**config.mk**
```make
export PLATFORM = ihp-sg13g2
export DESIGN_NAME = spart_rx
export DESIGN_NICKNAME = d
export VERILOG_FILES = /design/src/rtl/spart_pkg.sv /design/src/rtl/spart_sync.sv /design/src/rtl/spart_rx.sv
export SDC_FILE = /design/constraint.sdc
export NUM_CORES = 1
export LEC_CHECK = 0
export BUFFER_PORTS_ARGS = -buffer_cell sg13g2_buf_2
export CORE_UTILIZATION = 40
export DETAILED_ROUTE_END_ITERATION = 8
export MAX_ROUTING_LAYER = Metal4
export PLACE_DENSITY = 0.62
export SLEW_MARGIN = 20
export SYNTH_ARGS = -nofsm -noshare
export SYNTH_HDL_FRONTEND = slang
export SYNTH_HIERARCHICAL = 1
export SYNTH_SLANG_ARGS = --single-unit
export TNS_END_PERCENT = 10
```
**constraint.sdc**
```tcl
create_clock -name clk -period 0.9 [get_ports clk]
set_input_delay 0.18 -clock clk [delete_from_list [all_inputs] [get_ports clk]]
set_output_delay 0.18 -clock clk [all_outputs]
set_load 0.01 [all_outputs]
```
**src/rtl/spart_pkg.sv**
```systemverilog
// Shared types and constants for the SPART receiver: FSM state encoding and
// oversampling geometry (16 ticks per bit, start bit checked at its middle).
package spart_pkg;

  typedef enum logic [1:0] {
    ST_IDLE  = 2'd0,
    ST_START = 2'd1,
    ST_DATA  = 2'd2,
    ST_STOP  = 2'd3
  } spart_state_e;

  localparam int OVERSAMPLE = 16;
  localparam int MID_TICK   = 7;
  localparam int DATA_BITS  = 8;

  localparam logic [3:0] LAST_TICK    = 4'(OVERSAMPLE - 1);
  localparam logic [3:0] MID_TICK_CNT = 4'(MID_TICK);

endpackage

```
**src/rtl/spart_sync.sv**
```systemverilog
// Multi-flop synchronizer for the asynchronous RxD line; resets to the idle
// (high) level so a reset never looks like a start bit.
module spart_sync #(
  parameter int SYNC_STAGES = 2
) (
  input  logic clk,
  input  logic rst,
  input  logic i_d,
  output logic o_q
);

  logic [SYNC_STAGES-1:0] r_sync;

  always_ff @(posedge clk) begin
    if (rst) begin
      r_sync <= '1;
    end else begin
      r_sync[0] <= i_d;
      for (int i = 1; i < SYNC_STAGES; i++) begin
        r_sync[i] <= r_sync[i-1];
      end
    end
  end

  assign o_q = r_sync[SYNC_STAGES-1];

endmodule

```
**src/rtl/spart_rx.sv**
```systemverilog
// SPART receiver: 16x oversampled 8N1 deserializer with data-available,
// framing-error and overrun flags. o_state exposes the FSM for observation.
module spart_rx #(
  parameter int SYNC_STAGES = 2,
  parameter int DATA_BITS   = 8
) (
  input  logic                 clk,
  input  logic                 rst,
  input  logic                 rxEnable,
  input  logic                 RxD,
  input  logic                 clr_rda,
  output logic [DATA_BITS-1:0] rx_data,
  output logic                 rda,
  output logic                 frame_err,
  output logic                 overrun,
  output logic [1:0]           o_state
);

  import spart_pkg::*;

  localparam logic [2:0] LAST_BIT = 3'(DATA_BITS - 1);

  spart_state_e         r_state;
  spart_state_e         w_state_nxt;
  logic                 w_rx_s;
  logic [3:0]           r_tick_cnt;
  logic [2:0]           r_bit_cnt;
  logic [DATA_BITS-1:0] r_shift;
  logic [DATA_BITS-1:0] r_rx_data;
  logic                 r_rda;
  logic                 r_frame_err;
  logic                 r_overrun;
  logic                 w_mid_tick;
  logic                 w_last_tick;
  logic                 w_cnt_clr;
  logic                 w_shift_en;
  logic                 w_done;

  spart_sync #(.SYNC_STAGES(SYNC_STAGES)) u_sync (
    .clk (clk),
    .rst (rst),
    .i_d (RxD),
    .o_q (w_rx_s)
  );

  assign w_mid_tick  = rxEnable && (r_tick_cnt == MID_TICK_CNT);
  assign w_last_tick = rxEnable && (r_tick_cnt == LAST_TICK);

  always_ff @(posedge clk) begin
    if (rst) r_state <= ST_IDLE;
    else     r_state <= w_state_nxt;
  end

  always_comb begin
    w_state_nxt = r_state;
    case (r_state)
      ST_IDLE:  if (rxEnable && !w_rx_s) w_state_nxt = ST_START;
      ST_START: if (w_mid_tick) w_state_nxt = w_rx_s ? ST_IDLE : ST_DATA;
      ST_DATA:  if (w_last_tick && (r_bit_cnt == LAST_BIT)) w_state_nxt = ST_STOP;
      ST_STOP:  if (w_last_tick) w_state_nxt = ST_IDLE;
      default:  w_state_nxt = ST_IDLE;
    endcase
  end

  always_comb begin
    w_cnt_clr  = 1'b0;
    w_shift_en = 1'b0;
    w_done     = 1'b0;
    case (r_state)
      ST_IDLE:  w_cnt_clr = 1'b1;
      ST_START: w_cnt_clr = w_mid_tick;
      ST_DATA: begin
        w_shift_en = w_last_tick;
        w_cnt_clr  = w_last_tick;
      end
      ST_STOP: begin
        w_done    = w_last_tick;
        w_cnt_clr = w_last_tick;
      end
      default:  w_cnt_clr = 1'b1;
    endcase
  end

  always_ff @(posedge clk) begin
    if (rst) begin
      r_tick_cnt <= '0;
      r_bit_cnt  <= '0;
      r_shift    <= '0;
    end else begin
      if (rxEnable) r_tick_cnt <= w_cnt_clr ? 4'd0 : r_tick_cnt + 4'd1;
      if (r_state != ST_DATA) r_bit_cnt <= '0;
      else if (w_shift_en)    r_bit_cnt <= r_bit_cnt + 3'd1;
      if (w_shift_en) r_shift <= {w_rx_s, r_shift[DATA_BITS-1:1]};
    end
  end

  // rda/clr_rda: rda rises one clk after the stop sample; a one-clk clr_rda
  // drops rda and both error flags, but a completion in that same clk wins.
  always_ff @(posedge clk) begin
    if (rst) begin
      r_rx_data   <= '0;
      r_rda       <= 1'b0;
      r_frame_err <= 1'b0;
      r_overrun   <= 1'b0;
    end else if (w_done) begin
      r_rx_data   <= r_shift;
      r_rda       <= 1'b1;
      r_frame_err <= ~w_rx_s;
      r_overrun   <= r_rda & ~clr_rda;
    end else if (clr_rda) begin
      r_rda       <= 1'b0;
      r_frame_err <= 1'b0;
      r_overrun   <= 1'b0;
    end
  end

  assign rx_data   = r_rx_data;
  assign rda       = r_rda;
  assign frame_err = r_frame_err;
  assign overrun   = r_overrun;
  assign o_state   = r_state;

endmodule

```
==> impl_metrics.py, run 1 <==
metrics = {
    "outcome": {
        "status": "complete, but fails checks",
        "violations": "negative setup slack",
    },
    "sta": {
        "rsz0062_at_grt": "yes",
        "slew_headroom_pct": 91.2,
        "hold_viol": 0,
        "setup_viol": 4,
        "timing_worst_slew_pin_value_ns": 0.220,
        "max_freq_mhz": 1070,
        "slew_viol_final": 0,
        "fin_crit_sh_pct": 104,
        "fin_ws_ns": -0.0321,
        "fin_skew_ns": 0.00646,
        "drv_fanout": 0,
        "fin_crit_ns": 0.932,
    },
    "global_route": {
        "grt_antenna_before_repair": 0,
        "grt_use_total_pct": 6.98,
        "grt_overflow": 0,
        "grt_first_pass_wirelength_um": 7520,
        "first_global_vias": 1299,
        "grt_max_degree": 9,
    },
    "final_layout": {
        "num-fill-cells": 389,
        "stdcell_area_um2": 3300,
        "n_antenna_cell": 0,
        "instances_no_fill": 222,
        "drive_above_1_share_pct": 20.3,
        "finalNetCount": 227,
        "area_growth_pct": 22.5,
    },
    "clock_network": {
        "cts-root-buf": "buf_4",
        "numCtsBuffers": 9,
        "cts_tree": "done",
        "clock_latency_ns": 0.22,
        "clock_path_buffers": 2,
        "path_clk_slew_ns": 0.04,
        "ctsHtreeMaxLevel": 3,
        "postCtsHoldBufs": 0,
        "cts_sinks": 30,
    },
    "die": {
        "placementRows": 21,
        "ios": 18,
        "initial_core_util_pct": 41.6,
        "nWellTaps": 0,
        "chipHeight_um": 117,
        "die_w_um": 117,
        "dieArea_um2": 13700,
        "core_um2": 6480,
    },
    "routing": {
        "routed_via_density": 5.79,
        "drc": 0,
        "wl_per_cell_um": 21.4,
        "initialDrtViolationCount": 79,
        "drt_pass1_iterations": 4,
        "ant_nets": 0,
        "routed_wl_um": 4750,
        "num_vias": 1285,
    },
    "yosys": {
        "synth_area_leaders": "dfrbpq_1 (55%), a21oi_1 (7.7%), o21ai_1 (7.4%)",
        "synth_seq_area_share_pct": 54.6,
        "yosysTopAreaCell": "dfrbpq_1",
        "synth_top_area_share_pct": 54.6,
        "dominantRegCellSynth": "dfrbpq_1",
        "yosysUniqueCellTypes": 26,
        "yosys-top-cells-count": "dfrbpq_1 (30), a21oi_1 (23), o21ai_1 (22)",
        "synth.most_common_cell": "dfrbpq_1",
        "syn_area_per_cell_um2": 17.8,
        "ys_ff_latch": 30,
        "synth_warnings": 4,
        "syn_area_um2": 2690,
        "synthCells": 151,
    },
    "setup_path": {
        "rr_worst_depth": 4,
        "ff2ff_setup_slack_ns": -0.03,
        "endpoint_kind": "flop",
        "r2r_start": "r_tick_cnt[1]$_SDFFE_PP0P_",
        "reg2reg_to": "o_state[1]$_SDFFE_PP0P_",
        "worst_ep_required_time_ns": 0.98,
        "critPathKind": "reg -> reg",
        "worstSetupStartpointType": "flop",
        "arrival_ns": 1.01,
        "critPathMaxFanout": 7,
    },
    "placement": {
        "portBuffers": 17,
        "place_area_um2": 3080,
        "post-place-cells": 209,
        "dp_hpwl_um": 3630,
        "gp_congestion": 0.574,
    },
    "min_path": {
        "holdPathEnd": "r_shift[6]$_SDFFE_PP0P_",
        "min_delay_path_depth": 2,
        "hp-class": "in -> reg",
        "min_from": "rst",
    },
    "power": {
        "p_per_area_nw_per_um2": 775,
        "ir_drop_mv": 4.73,
        "power_leakage_nw": 211,
    },
    "run": {
        "cap_violations": 0,
    },
}
## cells in the final DEF, fill, tap and decap left out
cell      instances
nor2_1            4
xor2_1            2
buf_4            14
buf_1            15
nand2_1           5
and2_1            1
nand2b_1          1
buf_2            23
nand4_1          10
xnor2_1           2
a21oi_1          23
nor2b_2           1
nand3b_1          3
o21ai_1          22
nand3_1          15
buf_8             3
and4_2            1
or2_1             2
tiehi            30
dfrbpq_1         27
a221oi_1          2
and3_1            2
inv_1             7
dfrbpq_2          3
nor2b_1           2
a22oi_1           1
or3_1             1
## critical path: stages (launching register included)
cell      delay [ns]
dfrbpq_2        0.19
and4_2          0.26
buf_2           0.13
nand3_1         0.09
a221oi_1        0.13
## sequential cells by signal, summed over array words and instances, names as in the netlist
name           cells
frame_err          1
o_state            2
overrun            1
r_bit_cnt          3
r_shift            8
r_tick_cnt         4
rda                1
rx_data            8
u_sync/r_sync      2
## metrics by stage
stage | setup TNS [ns] | setup WS [ns] | power [mW] | util, % | hold slack, ns
after global routing | -0.820 | -0.0730 | 2.65 | 50.9 | 0.108
after detailed placement | -1.23 | -0.0965 | 1.88 | 47.6 | 0.278
after CTS | -0.0347 | -0.0221 | 2.58 | 50.0 | 0.114
after floorplan | 0 | 0.0690 | 1.86 | - | 0.266
final | -0.0579 | -0.0321 | 2.56 | 50.9 | 0.119
after global placement | -0.402 | -0.0395 | 1.88 | 47.6 | 0.269
## layout make-up
type / count / area [µm²] / share of cell area [%]
Sequential cell: 30 / 1480 / 44.7
Tie cell: 30 / 218 / 6.60
Inverter: 5 / 27.2 / 0.825
Clock buffer: 9 / 131 / 3.96
Timing Repair Buffer: 46 / 461 / 14.0
Clock inverter: 2 / 10.9 / 0.330
Multi-Input combinational cell: 100 / 976 / 29.6
## per-layer routing
metal / wire [µm] / GRT usage (%)
Metal5: 0 / -
Metal4: 193 / 0
Metal3: 2060 / 7.62
Metal2: 2500 / 13.1
## where the power goes
part           total (mW)  switching (mW)  internal (mW)
clock               0.692           0.320          0.372
sequential           1.81         0.00365           1.80
combinational      0.0572          0.0394         0.0178
total                2.56           0.363           2.19
## logic make-up (layout without fill, tap and decap cells)
| group | count (synthesis) | count (layout) | synth area share (%) |
|---|---|---|---|
| xor gates and xnor gates | 4 | 4 | 2.16 |
| AOI/OAI and AO/OA | 48 | 48 | 16.6 |
| other | 2 | 30 | 0.539 |
| and+or+nand+nor | 48 | 48 | 17.4 |
| buffers and inverters | 19 | 62 | 8.69 |
| DFF | 30 | 30 | 54.6 |
## timing repair
item                                   in CTS  in global routing
setup endpoints to repair                  21                 29
resized for setup                           4                 11
setup buffers                               1                  1
endpoints found under the hold margin       0                  0
pin swaps                                   2                  5
## how the worst max path moves through the flow
stage / end / from / slack [ns] / cells past startpoint
after floorplan: o_state[0]$_SDFFE_PP0P_ / r_tick_cnt[0]$_SDFFE_PP0P_ / 0.07 / 4
after global routing: r_shift[3]$_SDFFE_PP0P_ / r_tick_cnt[1]$_SDFFE_PP0P_ / -0.07 / 4
after CTS: r_shift[0]$_SDFFE_PP0P_ / r_tick_cnt[1]$_SDFFE_PP0P_ / -0.02 / 4
after global placement: r_shift[5]$_SDFFE_PP0P_ / rxEnable / -0.04 / 5
final: o_state[1]$_SDFFE_PP0P_ / r_tick_cnt[1]$_SDFFE_PP0P_ / -0.03 / 4
after detailed placement: r_shift[0]$_SDFFE_PP0P_ / rxEnable / -0.1 / 5
Power figures use the tool's default switching activity.
==> inputs of run 2 (changes only) <==
--- a/config.mk
+++ b/config.mk
@@ -6,10 +6,10 @@
 export NUM_CORES = 1
 export LEC_CHECK = 0
 export BUFFER_PORTS_ARGS = -buffer_cell sg13g2_buf_2
-export CORE_UTILIZATION = 40
+export CORE_UTILIZATION = 46
 export DETAILED_ROUTE_END_ITERATION = 8
 export MAX_ROUTING_LAYER = Metal4
-export PLACE_DENSITY = 0.62
+export PLACE_DENSITY = 0.7
 export SLEW_MARGIN = 20
 export SYNTH_ARGS = -nofsm -noshare
 export SYNTH_HDL_FRONTEND = slang
==> run 2 against run 1 <==
  * The run still ends with negative setup slack unresolved
  * Cell count rose by 0.90%
  * Utilization rose by 11 points
  * Register-to-register slack barely moved
  * Critical path depth rose by 2
  * Die area fell by 9.2%
  * Global-route usage rose by 1.0 points
  * Critical path type unchanged
  * Largest cell class unchanged
  * Sequential share of layout area fell by 0.68 points
  * Non-clock buffer count rose by 2
  * Worst hold slack improved by 0.017 ns
  * Routed wire length fell by 1.7%
  * Worst setup slack got worse by 0.010 ns
  * Largest power group unchanged
==> impl_metrics.py, run 2 (same netlist as run 1, synthesis figures left out) <==
metrics = {
    "outcome": {
        "status": "complete, but fails checks",
        "violations": "negative setup slack",
    },
    "min_path": {
        "hp-class": "in -> reg",
    },
    "placement": {
        "post-place-ws_ns": -0.0955,
        "gp_congestion": 0.566,
        "place_area_um2": 3120,
        "dp_hpwl_um": 3540,
        "portBuffers": 17,
    },
    "clock_network": {
        "cts_tree": "done",
        "cts_sinks": 30,
        "numCtsBuffers": 9,
        "cts-root-buf": "buf_4",
        "ctsHtreeMaxLevel": 3,
        "path_clk_slew_ns": 0.04,
        "clock_latency_ns": 0.22,
        "clock_path_buffers": 2,
    },
    "setup_path": {
        "critPathMaxFanout": 5,
        "worstSetupStartpointType": "flop",
        "arrival_ns": 1.04,
        "critPathKind": "reg -> reg",
        "worst_ep_required_time_ns": 1.00,
        "endpoint_kind": "flop",
    },
    "sta": {
        "setup_viol": 11,
        "setup_tns_ns": -0.232,
        "fin_crit_ns": 0.942,
        "timing_worst_slew_pin_value_ns": 0.221,
        "rsz0062_at_grt": "yes",
        "slew_viol_final": 0,
        "drv_fanout": 0,
        "slew_headroom_pct": 91.2,
        "hold_viol": 0,
        "max_freq_mhz": 1060,
        "fin_skew_ns": 0.00974,
        "fin_crit_sh_pct": 105,
        "fin_ws_ns": -0.0422,
    },
    "die": {
        "dieArea_um2": 12400,
        "nWellTaps": 0,
        "core_um2": 5450,
        "ios": 18,
        "initial_core_util_pct": 49.4,
        "chipHeight_um": 112,
        "placementRows": 19,
        "die_w_um": 112,
    },
    "routing": {
        "initialDrtViolationCount": 120,
        "routed_wl_um": 4670,
        "drt_pass1_iterations": 4,
        "routed_via_density": 5.57,
        "drc": 0,
        "num_vias": 1247,
        "ant_nets": 0,
        "wl_per_cell_um": 20.8,
    },
    "run": {
        "cap_violations": 0,
    },
    "final_layout": {
        "area_growth_pct": 24.3,
        "mostFrequentLayoutCells": "tiehi (30), dfrbpq_1 (28), buf_2 (25)",
        "stdcell_area_um2": 3350,
        "multi_input_area_um2": 982,
        "num-fill-cells": 298,
        "finalNetCount": 229,
        "n_antenna_cell": 0,
        "final_common_cell": "tiehi",
        "drive_above_1_share_pct": 21.9,
        "regArea_um2": 1470,
    },
    "power": {
        "power_leakage_nw": 146,
        "power.total_mw": 2.56,
        "ir_drop_mv": 6.06,
        "p_per_area_nw_per_um2": 765,
    },
    "global_route": {
        "grt_overflow": 0,
        "grt_max_degree": 9,
        "first_global_vias": 1331,
        "grt_antenna_before_repair": 0,
        "grt_use_total_pct": 8.02,
        "grt_first_pass_wirelength_um": 7780,
    },
}
-- run 2: worst paths after layout --
| kind | start | end | slack [ns] | cells past startpoint |
|---|---|---|---|---|
| max | r_tick_cnt[2]$_SDFFE_PP0P_ | r_bit_cnt[1]$_SDFFE_PP0P_ | -0.04 | 6 |
| min | RxD | u_sync/r_sync[0]$_SDFF_PP1_ | 0.14 | 2 |
| max reg2reg | r_tick_cnt[2]$_SDFFE_PP0P_ | r_bit_cnt[1]$_SDFFE_PP0P_ | -0.04 | 6 |
| min reg2reg | u_sync/r_sync[0]$_SDFF_PP1_ | u_sync/r_sync[1]$_SDFF_PP1_ | 0.30 | 1 |
-- run 2: per-layer routing --
layer / GRT usage (%) / vias up / wire length, µm
Metal1: - / 676 / -
Metal2: 14.9 / 547 / 2570
Metal3: 8.91 / 24 / 2010
Metal4: 0 / 0 / 89
Metal5: - / - / 0
-- run 2: critical path, stage by stage (launching register included) --
cell and delay, ns:
dfrbpq_1 0.19, buf_2 0.08, nand4_1 0.13, buf_4 0.13, buf_4 0.08, or3_1 0.15, a21oi_2 0.06
-- run 2: cell type report --
type	count	area share, %
flip-flops and latches	30	44.0
inverters	5	0.813
tie cells	30	6.51
repair buffers	48	15.1
multi-input cells	100	29.3
clock inverters	2	0.325
clock buffers	9	3.90
-- run 2: report_power, final --
| group | switching [mW] | internal (mW) |
|---|---|---|
| Combinational | 0.0407 | 0.0189 |
| Sequential | 0.00346 | 1.80 |
| Clock | 0.320 | 0.371 |
-- run 2: what timing repair did --
item	in CTS	in global routing
pin swaps	18	14
hold buffers	0	0
setup buffers	3	2
endpoints found under the setup margin	22	28
resized for setup	6	5
-- run 2: metrics by stage --
stage | instances | hold WS [ns] | utilization (%)
after floorplan | 179 | 0.266 | -
after global placement | 208 | 0.270 | 57.3
after detailed placement | 208 | 0.285 | 57.3
after CTS | 222 | 0.130 | 60.9
after global routing | 224 | 0.125 | 61.4
final | 224 | 0.136 | 61.4
==> inputs of run 3 (changes only) <==
--- a/config.mk
+++ b/config.mk
@@ -8,6 +8,7 @@
 export BUFFER_PORTS_ARGS = -buffer_cell sg13g2_buf_2
 export CORE_UTILIZATION = 46
 export DETAILED_ROUTE_END_ITERATION = 8
+export GPL_TIMING_DRIVEN = 0
 export MAX_ROUTING_LAYER = Metal4
 export PLACE_DENSITY = 0.7
 export SLEW_MARGIN = 20
==> constraint.sdc (replaced) <==
create_clock -name clk -period 1.2 [get_ports clk]
set_input_delay 0.24 -clock clk [delete_from_list [all_inputs] [get_ports clk]]
set_output_delay 0.24 -clock clk [all_outputs]
set_load 0.01 [all_outputs]
==> run 3 against run 2 <==
  * The run now ends clean
  * Clock power is 26% lower
  * Sequential power is 25% lower
  * Combinational power is 30% lower
  * Sequential share of layout area is 0.57 points higher
  * Critical path depth stayed put
  * Global-route usage is 0.14 points higher
  * Clock-buffer cell count stayed put
  * Clock skew is 0.0024 ns lower
  * Utilization is 0.93 points lower
  * Maximum frequency is 16% lower
  * Die area stayed put
  * Critical path type unchanged
  * Largest power group unchanged
  * Highest routed layer unchanged
==> impl_metrics.py, run 3 (same netlist as run 1, synthesis figures left out) <==
metrics = {
    "clock_network": {
        "cts_tree": "done",
        "cts-root-buf": "buf_4",
        "cts_sinks": 30,
        "clock_path_buffers": 2,
        "path_clk_slew_ns": 0.04,
        "postCtsSetupBuffers": 0,
        "numCtsBuffers": 9,
        "ctsHtreeMaxLevel": 3,
        "clock_latency_ns": 0.22,
    },
    "setup_path": {
        "ff2ff_setup_slack_ns": 0.07,
        "worst_ep_required_time_ns": 1.28,
        "endpoint_kind": "flop",
        "arrival_ns": 1.21,
        "critPathKind": "reg -> reg",
        "critPathMaxFanout": 8,
        "worstSetupStartpointType": "flop",
    },
    "sta": {
        "fin_skew_ns": 0.00732,
        "max_freq_mhz": 888,
        "rsz0062_at_grt": "no",
        "slew_headroom_pct": 90.7,
        "drv_fanout": 0,
        "hold_viol": 0,
        "fin_ws_ns": 0.0743,
        "fin_crit_sh_pct": 93.8,
        "fin_crit_ns": 1.13,
        "slew_viol_final": 0,
        "setup_viol": 0,
        "timing_worst_slew_pin_value_ns": 0.234,
    },
    "power": {
        "ir_drop_mv": 4.15,
        "p_per_area_nw_per_um2": 579,
        "power_leakage_nw": 149,
    },
    "run": {
        "cap_violations": 0,
    },
    "final_layout": {
        "drive_above_1_share_pct": 18.6,
        "area_growth_pct": 22.4,
        "instances_no_fill": 220,
        "multi_input_area_um2": 974,
        "finalNetCount": 225,
        "regArea_um2": 1470,
        "mostFrequentLayoutCells": "dfrbpq_1 (30), tiehi (30), buf_2 (23), a21oi_1 (23), o21ai_1 (22)",
        "finish.utilization_pct": 60.5,
        "num-fill-cells": 293,
        "n_antenna_cell": 0,
    },
    "routing": {
        "ant_nets": 0,
        "metal3_length_um": 2080,
        "drt_pass1_iterations": 4,
        "routed_wl_um": 4770,
        "routed_via_density": 5.80,
        "route.metal4.wl_um": 151,
        "initialDrtViolationCount": 82,
        "wl_per_cell_um": 21.7,
        "wl_metal2_um": 2540,
        "num_vias": 1277,
        "drc": 0,
    },
    "placement": {
        "post-place-ws_ns": -0.0119,
        "gp_congestion": 0.569,
        "dp_hpwl_um": 3680,
        "portBuffers": 17,
        "post-place-cells": 209,
    },
    "global_route": {
        "grt_first_pass_wirelength_um": 7850,
        "grt_use_total_pct": 8.16,
        "grt_max_degree": 9,
        "grt_antenna_before_repair": 0,
        "grt_overflow": 0,
        "first_global_vias": 1273,
    },
    "die": {
        "die_w_um": 112,
        "core_um2": 5450,
        "chipHeight_um": 112,
        "dieArea_um2": 12400,
        "placementRows": 19,
        "ios": 18,
        "initial_core_util_pct": 49.4,
        "nWellTaps": 0,
    },
    "outcome": {
        "status": "completed",
    },
    "min_path": {
        "hp-class": "in -> reg",
    },
}
run 3: cell types whose count changed in the layout (fill, tap and decap cells not counted), sizes merged:
cell | before | now
buf | 57 | 53
run 3: area by class of cell:
cell class	count	share of cell area (%)
clock buffers	9	3.96
flip-flops and latches	30	44.6
multi-input cells	100	29.6
inverters	5	0.826
repair buffers	30	7.76
clock inverters	2	0.330
tie cells	30	6.61
plain buffers	14	6.33
run 3: final timing paths:
path	start	to	cells past startpoint
worst max-delay path	r_tick_cnt[0]$_SDFFE_PP0P_	r_shift[3]$_SDFFE_PP0P_	6
worst min-delay path	RxD	u_sync/r_sync[0]$_SDFF_PP1_	2
worst max register to register	r_tick_cnt[0]$_SDFFE_PP0P_	r_shift[3]$_SDFFE_PP0P_	6
worst min register to register	u_sync/r_sync[0]$_SDFF_PP1_	u_sync/r_sync[1]$_SDFF_PP1_	1
run 3: timing repair:
item                                    4_1_cts  5_1_grt
endpoints found under the setup margin        3       18
pin swaps                                     0        0
hold endpoints to repair                      0        0
hold buffers                                  0        0
gates resized for setup                       1        4
run 3: critical path, stage by stage (launching register included):
cell	delay, ns
dfrbpq_1	0.23
and4_1	0.19
buf_8	0.09
buf_8	0.07
buf_1	0.16
nand4_1	0.15
a21oi_1	0.10
run 3: stage by stage:
step                TNS, ns  hold slack (ns)  cell area, µm²  total power, mW
finish                    0            0.194            3290             1.91
global route              0            0.191            3290             1.97
CTS                       0            0.189            3290             1.92
detailed placement  -0.0135            0.280            3140             1.41
global placement          0            0.272            3050             1.41
floorplan                 0            0.266            2900             1.39
run 3: routing by layer:
layer   vias to the layer above  GRT usage [%]  share of wire [%]
Metal1                      673              -                  -
Metal5                        -              -                  0
Metal2                      566           15.9                 53
Metal3                       38           8.50                 44
Metal4                        0              0                3.2
run 3: power breakdown:
part / switching, mW / internal [mW] / total (mW)
Combinational: 0.0296 / 0.0119 / 0.0415
Clock: 0.233 / 0.278 / 0.512
Sequential: 0.00297 / 1.35 / 1.36
